===== config.mk =====
export PLATFORM = asap7
export DESIGN_NAME = scan_sndr
export DESIGN_NICKNAME = d
export VERILOG_FILES = /design/src/rtl/scan_sndr.sv
export SDC_FILE = /design/constraint.sdc
export NUM_CORES = 1
export LEC_CHECK = 0
export BUFFER_PORTS_ARGS = -buffer_cell BUFx2_ASAP7_75t_R
export CORE_MARGIN = 1.5
export CORE_UTILIZATION = 59
export CORNER = WC
export DETAILED_ROUTE_END_ITERATION = 8
export PLACE_DENSITY = 0.85
export SYNTH_ARGS = -nofsm -noshare
export SYNTH_HDL_FRONTEND = slang
export SYNTH_SLANG_ARGS = --single-unit

===== constraint.sdc =====
# times in ps, capacitances in fF
create_clock -name sys_clk -period 530 [get_ports sys_clk]
set_input_delay 26.5 -clock sys_clk [delete_from_list [all_inputs] [get_ports sys_clk]]
set_output_delay 26.5 -clock sys_clk [all_outputs]
set_load 1 [all_outputs]

===== src/rtl/scan_sndr.sv =====
// Scan link serial transmitter.
// Takes 16-bit words from a valid/ready stream and, after a send-sync pulse,
// shifts FRAME_WORDS words out MSB first. Frame sync is high for every bit of
// a word, then the line idles for GAP_BITS bit periods.
// Optional feature macro: SNDR_PARITY_EN appends an odd-parity bit to each
// word, sent with frame sync still high.
module scan_sndr #(
  parameter int CLK_DIV     = 4,
  parameter int GAP_BITS    = 2,
  parameter int FRAME_WORDS = 4096
) (
  input  logic        sys_clk,
  input  logic        rst_n,
  input  logic        i_send_sync,
  input  logic [15:0] i_st_data,
  input  logic        i_st_vld,
  output logic        o_st_rdy,
  output logic        o_snd_clk,
  output logic        o_snd_data,
  output logic        o_snd_fs,
  output logic        o_busy,
  output logic        o_frame_done
);

`ifdef SNDR_PARITY_EN
  localparam int NB = 17;
`else
  localparam int NB = 16;
`endif
  localparam int CW  = (CLK_DIV > 2) ? $clog2(CLK_DIV) : 1;
  localparam int WCW = $clog2(FRAME_WORDS + 1);
  localparam int GCW = (GAP_BITS > 1) ? $clog2(GAP_BITS + 1) : 1;

  typedef enum logic [2:0] {
    S_IDLE,
    S_FETCH,
    S_ARM,
    S_SHIFT,
    S_GAP
  } state_t;

  state_t           state_q, state_d;
  logic [CW-1:0]    cnt_q, cnt_d;
  logic [WCW-1:0]   word_cnt_q, word_cnt_d;
  logic [GCW-1:0]   gap_cnt_q, gap_cnt_d;
  logic [4:0]       bit_cnt_q, bit_cnt_d;
  logic             fs_q, fs_d;
  logic             data_q, data_d;
  logic [NB-1:0]    sh_q, sh_d;
  logic             bnd;
  logic             st_rdy;
  logic             frame_done;
  logic [WCW-1:0]   wc_inc;

  // Word as it goes on the line: data bits, plus odd parity when enabled.
  function automatic logic [NB-1:0] line_word(input logic [15:0] w);
`ifdef SNDR_PARITY_EN
    return {w, ~^w};
`else
    return w;
`endif
  endfunction

  // A bit boundary is the cycle whose edge wraps the divider back to 0.
  assign bnd    = (cnt_q == CW'(CLK_DIV - 1));
  assign wc_inc = word_cnt_q + 1'b1;

  // Divider, frame sequencing and line next-state.
  always_comb begin
    state_d    = state_q;
    cnt_d      = bnd ? '0 : cnt_q + 1'b1;
    word_cnt_d = word_cnt_q;
    gap_cnt_d  = gap_cnt_q;
    bit_cnt_d  = bit_cnt_q;
    fs_d       = fs_q;
    data_d     = data_q;
    sh_d       = sh_q;
    st_rdy     = 1'b0;
    frame_done = 1'b0;
    case (state_q)
      S_IDLE: begin
        if (i_send_sync) begin
          state_d    = S_FETCH;
          word_cnt_d = '0;
        end
      end
      S_FETCH: begin
        st_rdy = 1'b1;
        if (i_st_vld) begin
          sh_d    = line_word(i_st_data);
          state_d = S_ARM;
        end
      end
      S_ARM: begin
        if (bnd) begin
          fs_d      = 1'b1;
          data_d    = sh_q[NB-1];
          sh_d      = {sh_q[NB-2:0], 1'b0};
          bit_cnt_d = 5'(NB - 1);
          state_d   = S_SHIFT;
        end
      end
      S_SHIFT: begin
        if (bnd) begin
          if (bit_cnt_q == 5'd0) begin
            fs_d      = 1'b0;
            data_d    = 1'b0;
            gap_cnt_d = GCW'(GAP_BITS - 1);
            state_d   = S_GAP;
          end else begin
            data_d    = sh_q[NB-1];
            sh_d      = {sh_q[NB-2:0], 1'b0};
            bit_cnt_d = bit_cnt_q - 1'b1;
          end
        end
      end
      S_GAP: begin
        // Leaving on the boundary where the count reaches zero lets the
        // FETCH/ARM bit period overlap the last gap period, so back-to-back
        // words see exactly GAP_BITS idle periods.
        if (bnd) begin
          if (gap_cnt_q <= GCW'(1)) begin
            word_cnt_d = wc_inc;
            if (wc_inc == WCW'(FRAME_WORDS)) begin
              frame_done = 1'b1;
              state_d    = S_IDLE;
            end else begin
              state_d = S_FETCH;
            end
          end else begin
            gap_cnt_d = gap_cnt_q - 1'b1;
          end
        end
      end
      default: state_d = S_IDLE;
    endcase
  end

  // Control and line registers; reset drops the line and aborts any frame.
  always_ff @(posedge sys_clk) begin
    if (!rst_n) begin
      state_q    <= S_IDLE;
      cnt_q      <= '0;
      word_cnt_q <= '0;
      gap_cnt_q  <= '0;
      bit_cnt_q  <= '0;
      fs_q       <= 1'b0;
      data_q     <= 1'b0;
    end else begin
      state_q    <= state_d;
      cnt_q      <= cnt_d;
      word_cnt_q <= word_cnt_d;
      gap_cnt_q  <= gap_cnt_d;
      bit_cnt_q  <= bit_cnt_d;
      fs_q       <= fs_d;
      data_q     <= data_d;
    end
  end

  // Shift register holds word data only; it is always reloaded before use.
  always_ff @(posedge sys_clk) begin
    sh_q <= sh_d;
  end

  assign o_snd_clk    = (cnt_q >= CW'(CLK_DIV / 2));
  assign o_snd_data   = data_q;
  assign o_snd_fs     = fs_q;
  assign o_st_rdy     = st_rdy;
  assign o_busy       = (state_q != S_IDLE);
  assign o_frame_done = frame_done;

endmodule


Word level (Yosys, flattened, before mapping):

Cells that the tools add are included.

* flip-flop bits (word level): 43
* bits of input ports: 20
* output and inout bits: 6
* word-level logic and storage cells: 85

* add/subtract/negate cells: 4
* $lt $le $gt $ge: 2
* equality and inequality tests: 15
* mux-type cells: 40
* bitwise operators: 1
* reduce and logical (&&, ||, !) cells: 15

Operators by type and width (number)
* 16-bit 2-to-1 mux: 4
* 16-bit one-hot mux with 3 select lines: 1
* 13-bit 2-to-1 mux: 3
* 13-bit one-hot mux with 2 select lines: 1
* 3-bit 2-to-1 mux: 7
* 2-bit inequality test, second input constant: 9
* 5-bit 2-to-1 mux: 3
* 3-bit one-hot mux with 5 select lines: 1
* 13-bit by 1-bit adder with 13-bit output, second input constant: 1
* 13-bit equality test, second input constant: 1
* 1-bit 2-to-1 mux: 12
* 4-bit AND reduction: 3
* 5-bit one-hot mux with 2 select lines: 1
* 5-bit AND reduction: 2
* 2-bit 2-to-1 mux: 4
* 7-bit AND reduction: 1
* 3-bit by 2-bit equality test with 1-bit output, second input constant: 2
* 2-bit nonzero test: 3
* 3-bit nonzero test: 2
* 5-bit logical NOT: 1
* 5-bit by 1-bit subtractor with 5-bit output, second input constant: 1
* 1-bit one-hot mux with 2 select lines: 2
* 2-bit one-hot mux with 2 select lines: 1
* 3-bit by 1-bit equality test with 1-bit output, second input constant: 1
* 10 further kinds: 10

Longest topological paths before layout:

Gate-level depths: netlist of run 1.

* word-level depth: 6
* gate-level depth with buffers: 7
* depth with buffers taken out: 5

Least setup slack after synthesis of run 1:

No wires, ideal clock.

* path kind: reg-to-reg
* start: register cnt_q[1]
* end: register word_cnt_q[6]
* arrival time: 382.9 ps
* path slack: 119.5 ps
* cell stages (with the launch flop): 7
* clock period less this slack: 410.5 ps
* path through: DFFHQNx1 OR3x1 AO221x1 BUFx3 OR4x1 XOR2x2 AND2x4

* longest elaborated chain between the ends: 3

RTL lines
* start: declaration: RTL line 43 `logic [CW-1:0] cnt_q, cnt_d;`
* start signal: assignment: RTL line 151 `cnt_q <= cnt_d;`
* 2-bit equality test: RTL line 65 `assign bnd = (cnt_q == CW'(CLK_DIV - 1));`
* 2-bit inequality test (no source line)
* 4-bit AND reduction (no source line)
* end signal: assignment: RTL line 152 `word_cnt_q <= word_cnt_d;`
* end: declaration: RTL line 44 `logic [WCW-1:0] word_cnt_q, word_cnt_d;`

No other way between the ends.
A chain may end at the register's enable or synchronous reset.

Worst setup path after layout of run 1:

* start: register state_q[1]
* end: output port o_frame_done

* longest elaborated chain between the ends: 2

RTL lines
* start: declaration: RTL line 42 `state_t state_q, state_d;`
* start signal: assignment: RTL line 150 `state_q <= state_d;`
* 3-bit equality test: RTL line 80 `case (state_q)`
* 1-bit 2-to-1 mux: RTL line 80
* end: declaration: RTL line 22 `output logic o_frame_done`

No other way between the ends.

==> flow_metrics.env, run 1 <==
export IMPL_critical_path_depth=4
export IMPL_rrSetupSlack_ps=82
export IMPL_slew_headroom_pct=55.52
export IMPL_slowest_stage="DFFHQNx1"
export IMPL_hp_class="input port to flop"
export IMPL_clk_pin_slew_ps=64
export IMPL_syn2layout_area_growth_pct=12.29
export IMPL_period_share_pct=87.28
export IMPL_wl_m4_um=40
export IMPL_outcome="finished clean"
export IMPL_wirelength_um=542
export IMPL_cell_internal_pwr_uw=189.1
export IMPL_hold_viol_final=0
export IMPL_yosys_register_bits=43
export IMPL_dp_hpwl_um=377.7
export IMPL_synth_cells=241
export IMPL_start_kind="flop"
export IMPL_cts_tree="built"
export IMPL_clockBufferDepth=2
export IMPL_vdd_ir_drop_max_uv=2148
export IMPL_drv_slew=0
export IMPL_numClockSinks=43
export IMPL_cp_top_family="simple AND/OR/NAND/NOR gates"
export IMPL_seq_power_share_pct=41.8
export IMPL_drv_cap=0
export IMPL_die_w_um=10.40
export IMPL_required_ps=503
export IMPL_fmax_mhz=2162
export IMPL_htreeDepth=2
export IMPL_switchingPower_uw=115.6
export IMPL_postCtsSetupBuffers=0
export IMPL_reg2reg_to="word_cnt_q[12]"
export IMPL_finalSetupViolCount=0
export IMPL_clockPowerShare_pct=13.5
export IMPL_drt_antenna_violating_nets=0
export IMPL_grt_pass1_vias=2085
export IMPL_drt_iter0_markers=57
export IMPL_comb_power_share_pct=44.7
export IMPL_die_area_um2=108.1
export IMPL_powerDensity_nw_per_um2=8421
export IMPL_yosysSeqAreaShare_pct=38.86
export IMPL_coreArea_um2=51.55
export IMPL_num_rows=26
export IMPL_hold_worst_slack_ps=8.915
export IMPL_fin_nets=297
export IMPL_synth_compound_area_share_pct=23.77
export IMPL_cts_root_buf="BUFx2"
export IMPL_final_cells=330
export IMPL_p_sw_share_pct=37.89
export IMPL_power_leakage_nw=438.4
export IMPL_initial_core_util_pct=62.59
export IMPL_yosys_area_share_simple_pct=25.85
export IMPL_critPathLaunch="state_q[1]"
export IMPL_synth_cell_types=32
export IMPL_setup_tns_final_ps=0
export IMPL_netlist_area_um2=32.27
export IMPL_worst_slew_pin_slew_ps=142.3
export IMPL_grt_max_degree=22
export IMPL_arrival_ps=436
export IMPL_yosys_warnings=1
export IMPL_avgSynthCellArea_um2=0.1339
export IMPL_viasPerCell=6.848
export IMPL_period_needed_ps=462.6
export IMPL_grtUsageTotal_pct=6.229
export IMPL_critPathBufInv=1
export IMPL_path_cells="AND2x2 > AND4x1 > AND3x1 > BUFx2"
export IMPL_critPathMaxStageDelay_ps=135
export IMPL_drc=0
export IMPL_wl_m3_um=254
export IMPL_wl_per_cell_um=1.642
export IMPL_reg2reg_depth=5
export IMPL_endpoint="o_frame_done"
export IMPL_cts_inserted_buffers=5
export IMPL_die_h_um=10.40
export IMPL_antenna_cells=0
export IMPL_rr_startpoint="state_q[2]"
export IMPL_finClkSkew_ps=8.319
export IMPL_rsz0062_at_grt="no"
export IMPL_io_pins=26
export IMPL_port_buffers=25
export IMPL_synth_comb_area_leader="simple AND/OR/NAND/NOR gates"
export IMPL_critical_path_max_fanout=10
export IMPL_crit_path_end_kind="output pin"
export IMPL_firstDrtPassIters=4
export IMPL_drive_above_1_share_pct=37.77
export IMPL_critical_path_class="flop to output pin"
export IMPL_synthXorXnorAreaFrac_pct=2.982
export IMPL_syn_nets=261
export IMPL_dp_cells=305
export IMPL_worstSkewPairLatency_ps=83
export IMPL_m2_length_um=228
export IMPL_vias=2260
export IMPL_routabilityCongestion=0.5208
export IMPL_grt_pass1_wl_um=913
export IMPL_grt_overflow=0
export IMPL_yosys_area_share_adder_pct=0
-- through the flow --
step	instance area, µm²	setup WS, ps	power [mW]	utilization (%)
after floorplan	32.27	119.5	0.2582	-
after global placement	34.25	100.0	0.2640	66.43
after detailed placement	34.25	96.41	0.2653	66.43
after CTS	36.23	70.91	0.3055	70.28
after global routing	36.23	54.78	0.3162	70.28
final	36.23	67.43	0.3051	70.28
-- cell type report --
| class | instances | area (µm²) |
|---|---|---|
| Sequential cell | 43 | 12.54 |
| Clock buffer | 6 | 0.5686 |
| Inverter | 19 | 0.8894 |
| Clock inverter | 2 | 0.1750 |
| Fill cell | 266 | 15.32 |
| Tap cell | 52 | 1.516 |
| Timing Repair Buffer | 47 | 3.572 |
| Multi-Input combinational cell | 161 | 16.97 |
-- registers in the layout (all words and copies together) (netlist names) --
| register | cells |
|---|---|
| bit_cnt_q | 5 |
| cnt_q | 2 |
| gap_cnt_q | 2 |
| o_snd_data | 1 |
| o_snd_fs | 1 |
| sh_q | 16 |
| state_q | 3 |
| word_cnt_q | 13 |
-- power by group through the flow --
stage	registers [mW]	logic (mW)	clock network (mW)
floorplan	0.126	0.132	0
global placement	0.131	0.133	0
detailed placement	0.131	0.134	0
CTS	0.127	0.137	0.0413
global route	0.129	0.144	0.0436
finish	0.128	0.136	0.0411
-- cell usage after synthesis --
master    instances  share of area (%)
AND2x2            8                2.2
AND2x4            2               0.90
AND3x1           13                3.5
AND3x2            1               0.32
AND4x1            7                2.2
AND5x1            1               0.36
AO21x1           10                2.7
AO221x1           1               0.45
AOI211x1          2                1.1
AOI21x1          17                6.1
AOI221x1          1               0.63
BUFx12f           1               0.81
BUFx2            10                2.3
BUFx3             2               0.54
BUFx4f            1               0.36
BUFx6f            4                1.8
DFFHQNx1         43                 39
INVx1            18                2.4
INVx5             1               0.32
NAND2x1          26                7.0
NAND3x1           2               0.99
NOR2x1            4                1.1
NOR3x1            1               0.50
OA211x2          21                7.6
OA21x2            8                2.5
OA22x2            1               0.45
OAI21x1           6                2.2
OR2x2             2               0.54
OR3x1            12                3.3
OR4x1             7                2.2
OR5x1             2               0.72
XOR2x2            6                3.0
-- cell usage in the layout (no fill, tap or decap), drive strengths merged, types with 2 or more instances in the layout --
cell type,count
AO21,10
NOR2,4
NAND2,26
OAI21,6
BUF,53
NAND3,2
OR3,12
OR5,2
DFFHQN,43
OA21,8
INV,21
XOR2,6
AND4,7
AOI21,17
OR2,2
AND2,10
AOI211,2
OA211,21
AND3,14
OR4,7
-- metal layers --
| metal | track usage (%) | vias to the layer above | part of all wire, % |
|---|---|---|---|
| M1 | - | 918 | - |
| M2 | 14.83 | 1222 | 42 |
| M3 | 11.40 | 102 | 47 |
| M4 | 1.874 | 18 | 7.4 |
| M5 | 2.240 | 0 | 3.5 |
| M6 | 0 | 0 | 0 |
| M7 | 0 | - | 0 |
-- worst min-delay path by stage --
stage / slack (ps) / depth (start not counted) / from / endpoint
floorplan: 55 / 2 / i_st_data[0] / sh_q[0]
detailed placement: 77 / 1 / sh_q[3] / sh_q[3]
CTS: 8 / 4 / i_st_data[0] / sh_q[0]
global placement: 76 / 1 / sh_q[7] / sh_q[7]
finish: 9 / 4 / i_st_data[0] / sh_q[0]
global route: 1 / 4 / i_st_data[0] / sh_q[0]
-- tightest hold or removal path: stages --
cell	delay (ps)
BUFx2	23
BUFx2	26
AND3x1	21
AO21x1	27
-- cell families (layout without fill, tap and decap cells) --
kind of cell	Yosys count	after routing
AO/OA/AOI/OAI	67	67
AND/OR/NAND/NOR	88	88
XOR/XNOR	6	6
flip-flops	43	43
buffers and inverters	37	74
-- timing repair --
action	4_1_cts	5_1_grt
hold buffers	17	0
endpoints found under the hold margin	22	0
gates resized for setup	0	0
No activity file was read; power rests on OpenSTA's default activity.
==> inputs of run 2 (changes only) <==
BUFFER_PORTS_ARGS = -buffer_cell BUFx4_ASAP7_75t_R   (was -buffer_cell BUFx2_ASAP7_75t_R)
==> run 2 against run 1 <==
Net effect:
- fmax down 0.61%
- worst setup slack worse by 2.8 ps
- final cell count down 4.8%
- sequential power about the same
- final area down 0.89%
- non-clock buffer count down 16
- flip-flop and latch count unchanged
- critical path type unchanged
- largest cell class unchanged
==> flow_metrics.env, run 2 (same netlist as run 1, synthesis figures left out) <==
export IMPL_drv_cap=0
export IMPL_hp_class="input port to flop"
export IMPL_slowest_stage="DFFHQNx1"
export IMPL_numClockSinks=43
export IMPL_fin_nets=281
export IMPL_clockBufferDepth=2
export IMPL_drive_above_1_share_pct=33.97
export IMPL_viasPerCell=6.844
export IMPL_reg2reg_depth=5
export IMPL_cell_internal_pwr_uw=197.4
export IMPL_m2_length_um=208
export IMPL_dp_hpwl_um=374.4
export IMPL_die_h_um=10.40
export IMPL_hold_start="i_st_data[4]"
export IMPL_clk_pin_slew_ps=63
export IMPL_htreeDepth=2
export IMPL_syn2layout_area_growth_pct=11.30
export IMPL_critical_path_class="flop to output pin"
export IMPL_antenna_cells=0
export IMPL_vias=2149
export IMPL_outcome="finished clean"
export IMPL_arrival_ps=439
export IMPL_wirelength_um=501
export IMPL_cts_root_buf="BUFx2"
export IMPL_vdd_ir_drop_max_uv=2618
export IMPL_slew_headroom_pct=59.28
export IMPL_crit_path_end_kind="output pin"
export IMPL_path_cells="AND2x2 > AND4x1 > AND3x1 > BUFx4"
export IMPL_wl_m4_um=42
export IMPL_rr_startpoint="state_q[2]"
export IMPL_worst_slew_pin_slew_ps=130.3
export IMPL_critical_path_max_fanout=10
export IMPL_setup_ws_ps=64.59
export IMPL_num_rows=26
export IMPL_required_ps=503
export IMPL_io_pins=26
export IMPL_initial_core_util_pct=62.59
export IMPL_hold_viol_final=0
export IMPL_grt_pass1_wl_um=851
export IMPL_coreArea_um2=51.55
export IMPL_setup_tns_final_ps=0
export IMPL_place_ws_ps=99.10
export IMPL_clockPowerShare_pct=15.7
export IMPL_powerDensity_nw_per_um2=8675
export IMPL_comb_power_share_pct=43.7
export IMPL_grt_overflow=0
export IMPL_die_w_um=10.40
export IMPL_switchingPower_uw=113.7
export IMPL_rrSetupSlack_ps=89
export IMPL_period_needed_ps=465.4
export IMPL_largest_reg_flops=16
export IMPL_critPathMaxStageDelay_ps=135
export IMPL_seq_power_share_pct=40.6
export IMPL_port_buffers=25
export IMPL_final_cells=314
export IMPL_hold_path_end="sh_q[4]"
export IMPL_drt_iter0_markers=81
export IMPL_start_kind="flop"
export IMPL_dp_cells=304
export IMPL_most_common_layout_cells="DFFHQNx1 (43), NAND2x1 (26), BUFx4 (25), OA211x2 (21), INVx1 (18)"
export IMPL_period_share_pct=87.81
export IMPL_regMostFlops="sh_q"
export IMPL_finalSetupViolCount=0
export IMPL_p_sw_share_pct=36.49
export IMPL_cts_resized_gates=0
export IMPL_wl_m3_um=233
export IMPL_die_area_um2=108.1
export IMPL_largest_registers="sh_q: 16 flops, word_cnt_q: 13 flops, bit_cnt_q: 5 flops"
export IMPL_drc=0
export IMPL_drt_antenna_violating_nets=0
export IMPL_finClkSkew_ps=8.150
export IMPL_grtUsageTotal_pct=5.799
export IMPL_grt_max_degree=32
export IMPL_drv_slew=0
export IMPL_routabilityCongestion=0.5260
export IMPL_fillers=259
export IMPL_cts_tree="built"
export IMPL_fmax_mhz=2149
export IMPL_firstDrtPassIters=3
export IMPL_worstSkewPairLatency_ps=81
export IMPL_wl_per_cell_um=1.596
export IMPL_grt_pass1_vias=1978
export IMPL_rsz0062_at_grt="no"
export IMPL_min_path_cells=4
export IMPL_layout_commonest_cell="DFFHQNx1"
export IMPL_power_leakage_nw=447.4
export IMPL_cts_inserted_buffers=5
export IMPL_reg2reg_to="word_cnt_q[2]"
-- run 2: changes by cell type in the layout (fill, tap and decap cells not counted) --
cell    before  now
BUFx6f       2    0
BUFx5        0    1
BUFx3        0    1
BUFx24       0    1
INVx5        2    1
BUFx10       1    0
BUFx2       50    9
BUFx4        0   25
INVx3        1    2
-- run 2: power by group through the flow --
stage / Combinational (mW) / Clock (mW) / Sequential [mW]
2_1_floorplan: 0.132 / 0 / 0.126
3_3_place_gp: 0.135 / 0 / 0.130
3_5_place_dp: 0.136 / 0 / 0.130
4_1_cts: 0.137 / 0.0496 / 0.127
5_1_grt: 0.144 / 0.0517 / 0.128
6_report: 0.136 / 0.0488 / 0.126
-- run 2: how the worst max path moves through the flow --
stage	start	endpoint	slack, ps	cells after the start
6_report	state_q[1]	o_frame_done	65	4
5_1_grt	state_q[1]	o_frame_done	44	4
4_1_cts	state_q[1]	o_frame_done	62	4
3_5_place_dp	state_q[2]	word_cnt_q[2]	99	5
3_3_place_gp	state_q[2]	word_cnt_q[2]	105	5
2_1_floorplan	cnt_q[1]	word_cnt_q[6]	119	6
-- run 2: through the flow --
step                area (µm²)  power [mW]  hold slack [ps]  util [%]
floorplan                32.27      0.2582            54.64         -
global placement         34.82      0.2646            75.69     67.53
detailed placement       34.82      0.2662            76.71     67.53
CTS                      35.91      0.3130            5.395     69.66
global route             35.91      0.3232            1.207     69.66
finish                   35.91      0.3115            8.731     69.66
-- run 2: timing repair --
| item | CTS | global route |
|---|---|---|
| hold buffers | 2 | 0 |
| endpoints found under the hold margin | 7 | 0 |
| setup buffers | 0 | 0 |
-- run 2: layer usage --
metal | GRT usage (%) | share of wire (%) | up-vias
M1 | - | - | 886
M2 | 14.13 | 42 | 1138
M3 | 10.42 | 47 | 107
M4 | 1.947 | 8.4 | 18
M5 | 1.784 | 3.2 | 0
M6 | 0 | 0 | 0
M7 | 0 | 0 | -
-- run 2: layout make-up --
type	instances	area [µm²]	share of cell area (%)
multi-input cells	161	16.97	47.26
flip-flops and latches	43	12.54	34.92
repair buffers	31	3.047	8.486
well taps	52	1.516	4.222
inverters	19	0.8894	2.477
clock buffers	6	0.8019	2.233
clock inverters	2	0.1458	0.4060
-- run 2: critical path, delay by kind of cell, from the launching register on --
family	cells	cell delay (ps)
buffers and inverters	1	35
flip-flops	1	135
AND/OR/NAND/NOR	3	187
==> inputs of run 3 (changes only) <==
CORE_MARGIN = not set   (was 1.5)
==> run 3 against run 2 <==
Net effect:
- via count rose by 4.8%
- largest power group unchanged
- critical path depth did not move
- die area fell by 18%
- critical endpoint unchanged
- critical path type unchanged
- routed wire length rose by 5.4%
==> flow_metrics.env, run 3 (same netlist as run 1, synthesis figures left out) <==
export IMPL_outcome="finished clean"
export IMPL_rsz0062_at_grt="no"
export IMPL_fin_area_um2=36.22
export IMPL_wirelength_um=528
export IMPL_grt_pass1_wl_um=889
export IMPL_htreeDepth=2
export IMPL_critical_path_class="flop to output pin"
export IMPL_coreArea_um2=53.54
export IMPL_final_cells=323
export IMPL_dp_cells=306
export IMPL_drv_slew=0
export IMPL_postCtsSetupBuffers=0
export IMPL_wl_per_cell_um=1.635
export IMPL_die_area_um2=88.27
export IMPL_hp_class="input port to flop"
export IMPL_grtUsageTotal_pct=7.666
export IMPL_drive_above_1_share_pct=35.69
export IMPL_io_pins=26
export IMPL_initial_core_util_pct=60.27
export IMPL_slew_headroom_pct=51.03
export IMPL_hold_viol_final=0
export IMPL_power_leakage_nw=447.8
export IMPL_crit_path_end_kind="output pin"
export IMPL_numClockSinks=43
export IMPL_drt_antenna_violating_nets=0
export IMPL_seq_power_share_pct=42.1
export IMPL_cts_root_buf="BUFx2"
export IMPL_setup_tns_final_ps=0
export IMPL_antenna_cells=0
export IMPL_switchingPower_uw=116.5
export IMPL_critical_path_max_fanout=10
export IMPL_holdBufCountCts=2
export IMPL_die_w_um=9.395
export IMPL_port_buffers=25
export IMPL_most_common_layout_cells="DFFHQNx1 (43), NAND2x1 (26), BUFx4 (25), OA211x2 (21), INVx1 (18)"
export IMPL_p_sw_share_pct=38.50
export IMPL_viasPerCell=6.975
export IMPL_cts_inserted_buffers=5
export IMPL_drv_cap=0
export IMPL_required_ps=503
export IMPL_vias=2253
export IMPL_fin_nets=288
export IMPL_grt_pass1_vias=2073
export IMPL_worst_slew_pin_slew_ps=156.7
export IMPL_period_share_pct=88.84
export IMPL_die_h_um=9.395
export IMPL_num_rows=27
export IMPL_cell_internal_pwr_uw=185.6
export IMPL_syn2layout_area_growth_pct=12.24
export IMPL_powerDensity_nw_per_um2=8355
export IMPL_drc=0
export IMPL_comb_power_share_pct=45.4
export IMPL_clockBufferDepth=2
export IMPL_regMostFlops="sh_q"
export IMPL_finClkSkew_ps=9.404
export IMPL_cts_resized_gates=0
export IMPL_worstSkewPairLatency_ps=85
export IMPL_arrival_ps=444
export IMPL_clk_pin_slew_ps=69
export IMPL_vdd_ir_drop_max_uv=2444
export IMPL_layout_commonest_cell="DFFHQNx1"
export IMPL_fmax_mhz=2124
export IMPL_cts_tree="built"
export IMPL_drt_iter0_markers=74
export IMPL_grt_overflow=0
export IMPL_dp_hpwl_um=373.2
export IMPL_largest_registers="sh_q: 16 flops, word_cnt_q: 13 flops, bit_cnt_q: 5 flops"
export IMPL_hold_worst_slack_ps=4.014
export IMPL_firstDrtPassIters=3
export IMPL_grt_max_degree=32
export IMPL_start_kind="flop"
export IMPL_finalSetupViolCount=0
export IMPL_rrSetupSlack_ps=80
export IMPL_routabilityCongestion=0.5494
export IMPL_clockPowerShare_pct=12.5
export IMPL_dpl_instance_area_um2=34.90
export IMPL_period_needed_ps=470.9
export IMPL_largest_reg_flops=16
[run 3: worst paths after layout]
check,cells past startpoint,startpoint,to
worst min register to register,1,sh_q[14],sh_q[14]
worst max-delay path,4,state_q[1],o_frame_done
worst max register to register,5,state_q[2],word_cnt_q[2]
worst min-delay path,4,i_st_data[6],sh_q[6]
[run 3: stage by stage]
step	util, %	setup WS (ps)	total power, mW
2_1_floorplan	-	119.5	0.2582
3_3_place_gp	65.20	96.57	0.2660
3_5_place_dp	65.20	91.64	0.2671
4_1_cts	66.69	58.99	0.3025
5_1_grt	67.65	41.19	0.3147
6_report	67.65	59.15	0.3026
[run 3: metal layers]
| metal | wire (µm) | GRT usage (%) | up-vias | share of wire (%) |
|---|---|---|---|---|
| M2 | 207 | 18.13 | 1208 | 39 |
| M5 | 16 | 2.191 | 0 | 3.0 |
| M4 | 45 | 2.422 | 26 | 8.5 |
| M6 | 0 | 0 | 0 | 0 |
| M1 | - | - | 900 | - |
| M3 | 259 | 14.59 | 119 | 49 |
| M7 | 0 | 0 | - | 0 |
[run 3: critical path: stages, from the launching register on]
cell and delay, ps:
DFFHQNx1 138, AND2x2 63, AND4x1 74, AND3x1 48, BUFx4 36
[run 3: power by group through the flow]
stage                     logic (mW)  clock network (mW)  registers, mW
after floorplan                0.132                   0          0.126
after global placement         0.135                   0          0.131
after detailed placement       0.136                   0          0.131
after CTS                      0.137              0.0380          0.127
after global routing           0.145              0.0404          0.129
final                          0.137              0.0378          0.127
[run 3: final cells by class]
type | instances | area [µm²]
flip-flops and latches | 43 | 12.54
repair buffers | 38 | 3.587
fillers | 259 | 17.32
well taps | 54 | 1.575
clock buffers | 5 | 0.3645
multi-input cells | 161 | 16.97
inverters | 19 | 0.8894
clock inverters | 3 | 0.2916
